`config.mk`:
```
export PLATFORM = asap7
export DESIGN_NAME = fifo_ctrl
export DESIGN_NICKNAME = d
export VERILOG_FILES = /design/src/rtl/fifo_pkg.sv /design/src/rtl/fifo_ptr.sv /design/src/rtl/fifo_ctrl.sv
export SDC_FILE = /design/constraint.sdc
export NUM_CORES = 1
export LEC_CHECK = 0
export CELL_PAD_IN_SITES_DETAIL_PLACEMENT = 0
export CELL_PAD_IN_SITES_GLOBAL_PLACEMENT = 1
export CORE_AREA = 1 1 7.9 8.1
export CORNER = BC
export DETAILED_ROUTE_END_ITERATION = 7
export DIE_AREA = 0 0 8.9 9.1
export DONT_BUFFER_PORTS = 1
export GPL_TIMING_DRIVEN = 0
export HOLD_SLACK_MARGIN = 6.0
export PLACE_DENSITY = 0.72
export SLEW_MARGIN = 20
export SYNTH_ARGS = -nofsm -noshare
export SYNTH_HDL_FRONTEND = slang
export SYNTH_HIERARCHICAL = 1
export SYNTH_MINIMUM_KEEP_SIZE = 0
export SYNTH_SLANG_ARGS = --single-unit
```
`constraint.sdc`:
```
# times in ps, capacitances in fF
create_clock -name clk -period 315 [get_ports clk]
set_clock_uncertainty 20 [all_clocks]
set_input_delay 47.25 -clock clk [delete_from_list [all_inputs] [get_ports clk]]
set_output_delay 47.25 -clock clk [all_outputs]
set_load 1 [all_outputs]
```
`src/rtl/fifo_pkg.sv`:
```
// Shared encodings for the FIFO controller: RAM command codes and controller FSM states.
package fifo_pkg;

  typedef enum logic [1:0] {
    RAM_IDLE = 2'd0,
    RAM_RD   = 2'd1,
    RAM_WR   = 2'd2,
    RAM_RW   = 2'd3
  } ram_cmd_e;

  typedef enum logic [2:0] {
    ST_RESET  = 3'd0,
    ST_INIT   = 3'd1,
    ST_IDLE   = 3'd2,
    ST_ACTIVE = 3'd3,
    ST_ERROR  = 3'd4
  } fsm_state_e;

  function automatic ram_cmd_e ram_cmd(input logic wr, input logic rd);
    return ram_cmd_e'({wr, rd});
  endfunction

endpackage

```
`src/rtl/fifo_ptr.sv`:
```
// Wrapping RAM pointer, advances by one when inc is high; no backpressure.
// Latency: new value visible the cycle after inc.
module fifo_ptr #(
  parameter int ADDR_W = 3
) (
  input  logic              clk,
  input  logic              rst_n,
  input  logic              inc,
  output logic [ADDR_W-1:0] ptr
);

  always_ff @(posedge clk or negedge rst_n) begin
    if (!rst_n) begin
      ptr <= '0;
    end else if (inc) begin
      ptr <= ptr + ADDR_W'(1);
    end
  end

endmodule

```
`src/rtl/fifo_ctrl.sv`:
```
// FIFO controller driving an external 1-cycle-latency RAM; RAM command is same-cycle, rd_valid one cycle later.
// Backpressure: pushes refused when full unless paired with a pop; overflow/underflow lock into ERROR until reset.
module fifo_ctrl
  import fifo_pkg::*;
#(
  parameter int DATA_W = 4,
  parameter int ADDR_W = 3
) (
  input  logic              clk,
  input  logic              reset_L,
  input  logic              enable,
  input  logic              push,
  input  logic              pop,
  input  logic [DATA_W-1:0] data_in,
  input  logic [ADDR_W-1:0] th_high,
  input  logic [ADDR_W-1:0] th_low,
  output logic [1:0]        ram_state,
  output logic [DATA_W-1:0] ram_data_in,
  output logic [ADDR_W-1:0] ram_addr_in,
  output logic [ADDR_W-1:0] ram_addr_out,
  output logic              rd_valid,
  output logic              full,
  output logic              empty,
  output logic              almost_full,
  output logic              almost_empty,
  output logic [ADDR_W:0]   count,
  output logic              error
);

  localparam int DEPTH = 1 << ADDR_W;
  localparam logic [ADDR_W:0] CNT_FULL = (ADDR_W + 1)'(DEPTH);

  fsm_state_e        state;
  logic [ADDR_W-1:0] wr_ptr;
  logic [ADDR_W-1:0] rd_ptr;
  logic [ADDR_W-1:0] th_high_q;
  logic [ADDR_W-1:0] th_low_q;
  logic [ADDR_W:0]   count_q;
  logic [ADDR_W:0]   count_nxt;
  logic              req_ok;
  logic              push_acc;
  logic              pop_acc;
  logic              overflow;
  logic              underflow;

  // Only IDLE/ACTIVE take requests; IDLE always holds an empty FIFO, so pops there are underflows.
  assign req_ok    = enable && (state == ST_IDLE || state == ST_ACTIVE);
  assign pop_acc   = req_ok && (state == ST_ACTIVE) && pop && !empty;
  assign push_acc  = req_ok && push && (!full || pop_acc);
  assign overflow  = req_ok && push && full && !pop_acc;
  assign underflow = req_ok && pop && empty;

  always_comb begin
    count_nxt = count_q;
    case ({push_acc, pop_acc})
      2'b10:   count_nxt = count_q + (ADDR_W + 1)'(1);
      2'b01:   count_nxt = count_q - (ADDR_W + 1)'(1);
      default: count_nxt = count_q;
    endcase
  end

  fifo_ptr #(.ADDR_W(ADDR_W)) u_wr_ptr (
    .clk   (clk),
    .rst_n (reset_L),
    .inc   (push_acc),
    .ptr   (wr_ptr)
  );

  fifo_ptr #(.ADDR_W(ADDR_W)) u_rd_ptr (
    .clk   (clk),
    .rst_n (reset_L),
    .inc   (pop_acc),
    .ptr   (rd_ptr)
  );

  always_ff @(posedge clk or negedge reset_L) begin
    if (!reset_L) begin
      state     <= ST_RESET;
      count_q   <= '0;
      th_high_q <= '0;
      th_low_q  <= '0;
      rd_valid  <= 1'b0;
      error     <= 1'b0;
    end else begin
      count_q  <= count_nxt;
      rd_valid <= pop_acc;
      if (overflow || underflow) begin
        state <= ST_ERROR;
        error <= 1'b1;
      end else begin
        case (state)
          ST_RESET:  state <= ST_INIT;
          ST_INIT: begin
            th_high_q <= th_high;
            th_low_q  <= th_low;
            state     <= ST_IDLE;
          end
          ST_IDLE:   if (push_acc) state <= ST_ACTIVE;
          ST_ACTIVE: if (count_nxt == '0) state <= ST_IDLE;
          default:   state <= state;
        endcase
      end
    end
  end

  assign ram_state    = ram_cmd(push_acc, pop_acc);
  assign ram_data_in  = data_in;
  assign ram_addr_in  = wr_ptr;
  assign ram_addr_out = rd_ptr;
  assign count        = count_q;
  assign full         = (count_q == CNT_FULL);
  assign empty        = (count_q == '0);
  assign almost_full  = (count_q >= {1'b0, th_high_q});
  assign almost_empty = (count_q <= {1'b0, th_low_q});

endmodule

```
==> results of run 1 <==
[flip-flops by register name (all words and copies together) (netlist names)]
name and cells:
rd_valid 1, error 1, u_rd_ptr/ptr 3, count 4, th_high_q 3, u_wr_ptr/ptr 3
th_low_q 3, state 3
[where the power goes]
group | internal (W) | switching (W)
registers | 0.000165 | 0.0000396
clock network | 0.0000345 | 0.0000323
logic | 0.000168 | 0.000159
total | 0.000367 | 0.000230
[worst max-delay path by stage]
| stage | endpoint | slack [ps] | cells past startpoint |
|---|---|---|---|
| final | state[0] | 13 | 11 |
| after floorplan | state[0] | 3 | 12 |
| after detailed placement | state[0] | -15 | 12 |
| after global placement | state[0] | -15 | 12 |
| after CTS | state[0] | 0.9 | 12 |
| after global routing | state[0] | 5 | 11 |
[layer usage]
layer / up-vias / routed length [um]
M1: 496 / -
M2: 717 / 133
M3: 80 / 171
M4: 21 / 35
M5: 0 / 20
M6: 0 / 0
M7: - / 0
[cell type report]
class | count | area [um^2] | share of cell area, %
Multi-Input combinational cell | 77 | 8.65 | 37.3
Sequential cell | 21 | 7.96 | 34.3
Buffer | 9 | 0.802 | 3.46
Clock buffer | 4 | 0.452 | 1.95
Timing Repair Buffer | 23 | 1.81 | 7.79
Inverter | 22 | 1.09 | 4.71
Tap cell | 52 | 1.52 | 6.54
Tie cell | 21 | 0.919 | 3.96
[synthesized netlist by cell type, types with 4 or more instances]
master	instances	area (um^2)
MAJx2	4	0.525
AND3x1	6	0.525
NOR2x1	11	0.962
DFFASRHQNx1	21	7.96
OR2x2	5	0.437
AND2x2	4	0.350
BUFx2	8	0.583
AND5x1	5	0.583
OR3x1	4	0.350
INVx2	5	0.292
INVx1	16	0.700
AO21x1	6	0.525
OA21x2	5	0.510
[per-stage QoR]
stage | total power (W) | setup TNS, ps
finish | 0.000598 | 0
global route | 0.000619 | 0
CTS | 0.000581 | 0
detailed placement | 0.000479 | -14.7
global placement | 0.000476 | -14.6
floorplan | 0.000452 | 0
[repair_timing]
item / CTS / global route
resized for setup: 1 / 4
setup buffers: 5 / 4
pin swaps: 1 / 2
hold buffers: 14 / 0
setup endpoints to repair: 1 / 1
hold endpoints to repair: 27 / 0
[kinds of logic (layout without fill, tap and decap cells)]
family | Yosys count | count (layout) | synth area share (%)
flops | 21 | 21 | 43.4
other cells | 3 | 21 | 0.716
fa+ha+maj | 5 | 5 | 3.98
compound gates | 19 | 19 | 11.2
buf+inv | 32 | 58 | 10.7
simple gates | 48 | 48 | 25.5
xor+xnor | 5 | 5 | 4.53
==> run_results.csv, run 1 <==
group,metric,value,unit
status,status,"complete, no violations",
sta,layout_setup_ws,12.6,ps
global_route,busiest_layer,"M2",
clocking,cts_root_buf,"BUFx2",
critical_path,crit_chain,"AND3x4 -> NAND2x2 -> AND3x2 -> FAx1 -> INVx1 -> AND5x1 -> OA211x2 -> NOR3x1 -> OR5x1 -> OAI21x1 -> AOI221x1",
sta,rsz0062_at_grt,"no",
synthesis,synthCells,133,
critical_path,reg2reg_slack,13,ps
floorplanning,start_util,38.1,%
clocking,cts_buffers,3,
final_layout,stdcell_count,229,
placement,dp_slack,-14.7,ps
placement,dpl_cell_area,20.8,um^2
placement,hpwl,262,um
global_route,grt_pass1_vias,1269,
floorplanning,core,48.1,um^2
sta,hold-worst-slack,7.80,ps
floorplanning,rows,26,
synthesis,ys_warn_count,34,
synthesis,postSynthAreaPerCell,0.138,um^2
clocking,clk_path_buf_depth,2,
final_layout,nets,194,
global_route,track_usage,5.62,%
final_layout,final_core_util,48.2,%
drt,drt_wl_total,361,um
drt,wl_per_cell,1.58,um
critical_path,slowest_delay,54,ps
critical_path,critPathBufInv,1,
final_layout,layout_commonest_cell,"BUFx2",
synthesis,synth_top_flop_cell,"DFFASRHQNx1",
clocking,cts_tree,"done",
placement,gp_congestion,0.496,
pwr,vdd_drop_max,3970,uV
final_layout,antenna_cells,0,
global_route,global_route.usage.m2,11.4,%
sta,max_freq,3310,MHz
critical_path,crit_fanout,4,
drt,via_per_inst,5.74,
final_layout,drive_gt1_share,41.8,%
critical_path,start_kind,"register",
sta,finalCritPeriodShare,96.0,%
synthesis,seq_area_frac_synth,43.4,%
critical_path,r2r-start,"count[1]",
drt,dr.pass1.iters,2,
floorplanning,die_w,8.90,um
final_layout,fillers,250,
sta,slew_headroom,78.6,%
synthesis,ys_types,30,
pwr,power_density,25800,nW/um^2
clocking,clock-sinks,21,
drt,vias,1314,
pwr,leakagePower,12.3,nW
final_layout,synthToLayoutAreaGrowth,26.6,%
worst_hold_path,hold_class,"in -> async",
sta,period_minus_slack,302,ps
critical_path,cp-end-kind,"register",
placement,port_buffers,0,
critical_path,reg2reg_depth,11,
clocking,h-tree-depth,1,
run,drv_cap,0,
critical_path,r2r_end,"state[0]",
clocking,path_clk_slew,29,ps
critical_path,critPathKind,"reg -> reg",
critical_path,slowest_stage,"DFFASRHQNx1",
sta,tightest_slew,68.5,ps
synthesis,synthArstFlopShare,100,%
floorplanning,die_h,9.10,um
placement,placed_cells,203,
global_route,grtUsagem3,11.2,%
floorplanning,dieArea,81.0,um^2
floorplanning,ioPinCount,37,
final_layout,final_area,23.2,um^2
global_route,grt_start_max_net_pins,22,
sta,hold_viol_final,0,
final_layout,layout_common_cells,"24 x BUFx2, 21 x DFFASRHQNx1, 21 x TIEHIx1",
sta,slew_violations,0,
critical_path,worstPathArrival,314,ps
sta,setup_viol,0,
synthesis,synth.cell_area,18.3,um^2
clocking,clk_latency,36,ps
critical_path,worstPathRequired,327,ps
drt,drt_iter0_markers,21,
global_route,grt_pass1_wl,564,um
drt,final_antenna_net_count,0,
critical_path,cpLargestDelayFamily,"simple AND/OR/NAND/NOR gates",
critical_path,cp-startpoint,"count[1]",
global_route,grt_overflow,0,
drt,drcViolationCount,0,
global_route,use_m4,2.77,%
synthesis,ys_ff_latch,21,
No activity file was read; power rests on OpenSTA's default activity.
==> inputs of run 2 (changes only) <==
Settings changed: CORE_AREA 1 1 7.9 8.1 to 1 1 8.4 8.6, DIE_AREA 0 0 8.9 9.1 to 0 0 9.4 9.6, PLACE_DENSITY 0.72 to 0.62.
Clock period 315 ps to 335 ps, I/O delays scaled along.
==> run_results.csv, run 2 (same netlist as run 1, synthesis figures left out) <==
group,metric,value,unit
status,status,"complete, no violations",
sta,hold_viol_final,0,
sta,period_minus_slack,322,ps
clocking,path_clk_slew,29,ps
global_route,grt_pass1_vias,1210,
clocking,clk_path_buf_depth,2,
sta,max_freq,3100,MHz
sta,setup_viol,0,
global_route,grt_pass1_wl,567,um
critical_path,start_kind,"register",
clocking,cts_tree,"done",
floorplanning,die_w,9.40,um
critical_path,crit_chain,"INVx1 -> AND5x2 -> AND3x1 -> BUFx2 -> FAx1 -> INVx1 -> AND5x1 -> OA211x2 -> NOR3x1 -> OR5x1 -> OAI21x1 -> AOI221x1",
pwr,power_density,23800,nW/um^2
placement,port_buffers,0,
critical_path,critPathKind,"reg -> reg",
placement,dp_slack,-5.65,ps
floorplanning,core,53.5,um^2
drt,drt_wl_total,346,um
pwr,vdd_drop_max,3460,uV
critical_path,path_common_cell,"INVx1",
critical_path,slowest_delay,52,ps
final_layout,antenna_cells,0,
final_layout,layout_common_cells,"25 x BUFx2, 21 x DFFASRHQNx1, 21 x TIEHIx1",
floorplanning,dieArea,90.2,um^2
critical_path,slowest_stage,"DFFASRHQNx1",
global_route,grt_overflow,0,
final_layout,layout_commonest_cell,"BUFx2",
drt,drcViolationCount,0,
floorplanning,rows,27,
placement,hpwl,265,um
critical_path,cp-end-kind,"register",
final_layout,drive_gt1_share,38.4,%
drt,wl_per_cell,1.53,um
clocking,h-tree-depth,1,
drt,via_per_inst,5.74,
placement,dpl_cell_area,20.7,um^2
sta,slew_violations,0,
clocking,clock-sinks,21,
sta,tightest_slew,66.2,ps
final_layout,fillers,279,
sta,rsz0062_at_grt,"no",
final_layout,synthToLayoutAreaGrowth,23.4,%
worst_hold_path,hold_class,"in -> async",
placement,gp_congestion,0.517,
critical_path,worstPathRequired,347,ps
sta,finalCritPeriodShare,96.2,%
drt,vias,1297,
floorplanning,die_h,9.60,um
sta,layout_setup_ws,12.8,ps
clocking,cts_buffers,3,
sta,slew_headroom,79.3,%
sta,finalSetupTns,0,ps
critical_path,critPathBufInv,3,
floorplanning,ioPinCount,37,
critical_path,worstPathArrival,334,ps
drt,drt_iter0_markers,43,
floorplanning,start_util,34.2,%
global_route,track_usage,4.99,%
drt,final_antenna_net_count,0,
clocking,clk_latency,35,ps
pwr,leakagePower,11.7,nW
clocking,cts_root_buf,"BUFx2",
sta,hold-worst-slack,11.0,ps
final_layout,nets,189,
final_layout,largest_register_ffs,4,
critical_path,cpLargestDelayFamily,"simple AND/OR/NAND/NOR gates",
global_route,grt_start_max_net_pins,22,
critical_path,crit_fanout,7,
run,drv_cap,0,
drt,dr.pass1.iters,3,
final_layout,final_area,22.6,um^2
==> run 2: final cells by class <==
cell class,count,area (um^2),area share (%)
Tie cell,21,0.919,4.06
Multi-Input combinational cell,77,8.47,37.5
Buffer,10,0.875,3.87
Inverter,22,1.08,4.77
Sequential cell,21,7.96,35.2
Timing Repair Buffer,17,1.28,5.67
Tap cell,54,1.57,6.96
Clock buffer,4,0.452,2.00
==> run 2: per-stage QoR <==
stage	utilization [%]	power, W	cells
after floorplan	-	0.000424	151
after global placement	38.6	0.000447	205
after detailed placement	38.6	0.000448	205
after CTS	41.6	0.000531	224
after global routing	42.2	0.000559	226
final	42.2	0.000539	226
==> run 2: power by group <==
| group | switching (W) | internal, W |
|---|---|---|
| Clock | 0.0000301 | 0.0000324 |
| Combinational | 0.000143 | 0.000141 |
| Sequential | 0.0000380 | 0.000155 |
| Total | 0.000211 | 0.000328 |
==> run 2: routing by layer <==
layer	wire (um)	share of wire [%]	global-route usage, %	up-vias
M7	0	0	0	-
M6	0	0	0	0
M5	16	4.6	1.90	0
M4	47	14	2.97	19
M3	159	46	9.61	91
M2	122	35	10.0	700
M1	-	-	-	487
==> run 2: what timing repair did <==
action,in CTS,in global routing
gates resized for setup,0,2
endpoints found under the setup margin,1,1
gates cloned,0,0
hold buffers,14,0
hold endpoints to repair,27,0
setup buffers,1,2
==> run 2: worst paths after layout <==
kind	depth (start not counted)	end	from	slack [ps]
min in group clk	3	th_high_q[1]	th_high[1]	15
min	2	u_rd_ptr/ptr[1]	reset_L	11
min reg2reg	1	u_wr_ptr/ptr[2]	u_wr_ptr/ptr[2]	20
max reg2reg	12	state[0]	state[0]	13
max in group asynchronous	2	th_low_q[0]	reset_L	268
max	12	state[0]	state[0]	13
==> inputs of run 3 (changes only) <==
Clock period 335 ps to 320 ps, I/O delays scaled along.
==> run_results.csv, run 3 (same netlist as run 1, synthesis figures left out) <==
group,metric,value,unit
sta,max_freq,3260,MHz
drt,via_per_inst,5.81,
sta,finalSetupTns,0,ps
placement,port_buffers,0,
sta,layout_setup_ws,12.9,ps
drt,drcViolationCount,0,
clocking,cts_buffers,3,
critical_path,crit_chain,"INVx2 -> AND5x2 -> AND3x2 -> FAx1 -> INVx1 -> AND5x1 -> OA211x2 -> NOR3x1 -> OR5x1 -> OAI21x1 -> AOI221x1",
final_layout,drive_gt1_share,42.5,%
drt,dr.pass1.iters,2,
drt,wl_m2,128,um
critical_path,slowest_stage,"DFFASRHQNx1",
clocking,clk_latency,35,ps
final_layout,antenna_cells,0,
drt,wl_m3,165,um
floorplanning,ioPinCount,37,
drt,drt_wl_total,359,um
sta,hold_viol_final,0,
global_route,grt_pass1_vias,1236,
clocking,path_clk_slew,29,ps
critical_path,cp-end-kind,"register",
placement,dpl_cell_area,20.7,um^2
sta,rsz0062_at_grt,"no",
sta,period_minus_slack,307,ps
sta,setup_viol,0,
status,status,"complete, no violations",
clocking,clock-sinks,21,
drt,drt_iter0_markers,40,
run,drv_cap,0,
clocking,cts_root_buf,"BUFx2",
floorplanning,die_h,9.60,um
sta,tightest_slew,66.5,ps
critical_path,slowest_delay,49,ps
final_layout,synthToLayoutAreaGrowth,27.8,%
critical_path,crit_fanout,7,
global_route,grt_start_max_net_pins,22,
floorplanning,die_w,9.40,um
critical_path,worstPathArrival,319,ps
clocking,h-tree-depth,1,
final_layout,nets,196,
sta,finalCritPeriodShare,96.0,%
pwr,leakagePower,12.5,nW
drt,final_antenna_net_count,0,
final_layout,layout_commonest_cell,"BUFx2",
drt,wl_per_cell,1.54,um
final_layout,fillers,281,
pwr,vdd_drop_max,3700,uV
floorplanning,start_util,34.2,%
global_route,grt_overflow,0,
global_route,grt_pass1_wl,580,um
drt,top_layer,"M5",
placement,gp_congestion,0.517,
pwr,power_density,25600,nW/um^2
placement,hpwl,265,um
final_layout,layout_common_cells,"24 x BUFx2, 21 x DFFASRHQNx1, 21 x TIEHIx1",
critical_path,start_kind,"register",
placement,dp_slack,-20.7,ps
critical_path,cpLargestDelayFamily,"simple AND/OR/NAND/NOR gates",
global_route,track_usage,5.12,%
drt,route.m4.wl,48,um
final_layout,final_core_util,43.8,%
critical_path,critPathBufInv,2,
critical_path,worstPathRequired,332,ps
clocking,clk_path_buf_depth,2,
sta,slew_headroom,79.2,%
floorplanning,rows,27,
sta,slew_violations,0,
final_layout,largest_register_ffs,4,
drt,vias,1354,
critical_path,critPathKind,"reg -> reg",
final_layout,final_area,23.4,um^2
worst_hold_path,hold_class,"in -> async",
floorplanning,core,53.5,um^2
clocking,cts_tree,"done",
floorplanning,dieArea,90.2,um^2
==> run 3: layout make-up <==
cell class	count	area [um^2]	area share, %
plain buffers	9	0.802	3.42
clock buffers	4	0.452	1.93
inverters	22	1.09	4.67
multi-input cells	77	8.65	36.9
flip-flops and latches	21	7.96	34.0
well taps	54	1.57	6.72
tie cells	21	0.919	3.92
repair buffers	25	1.98	8.46
==> run 3: what timing repair did <==
item,4_1_cts,5_1_grt
gates resized for setup,1,5
setup buffers,4,7
pin swaps,0,5
endpoints found under the setup margin,1,1
hold buffers,14,0
hold endpoints to repair,27,0
==> run 3: power by group <==
group          internal [W]  switching, W
clock network     0.0000339     0.0000317
registers          0.000162     0.0000380
logic              0.000173      0.000161
total              0.000369      0.000231
==> run 3: worst paths after layout <==
check                                      from              end  slack (ps)  depth (start not counted)
worst max-delay path                   state[0]         state[0]          13                         11
worst min-delay path                    reset_L  u_rd_ptr/ptr[1]           9                          2
worst max register to register         state[0]         state[0]          13                         11
worst min register to register  u_wr_ptr/ptr[2]  u_wr_ptr/ptr[2]          20                          1
max in group asynchronous               reset_L      th_low_q[0]         255                          2
min in group clk                     th_high[1]     th_high_q[1]          13                          3
==> run 3: per-layer routing <==
| metal | track usage, % | up-vias |
|---|---|---|
| M7 | 0 | - |
| M5 | 1.90 | 0 |
| M2 | 10.4 | 738 |
| M3 | 9.90 | 95 |
| M4 | 2.97 | 20 |
| M1 | - | 501 |
| M6 | 0 | 0 |
==> run 3: through the flow <==
step	hold WS, ps	instances	power, W
2_1_floorplan	11.1	151	0.000444
3_3_place_gp	11.6	205	0.000468
3_5_place_dp	11.7	205	0.000469
4_1_cts	9.70	227	0.000569
5_1_grt	8.61	233	0.000621
6_report	8.62	233	0.000600
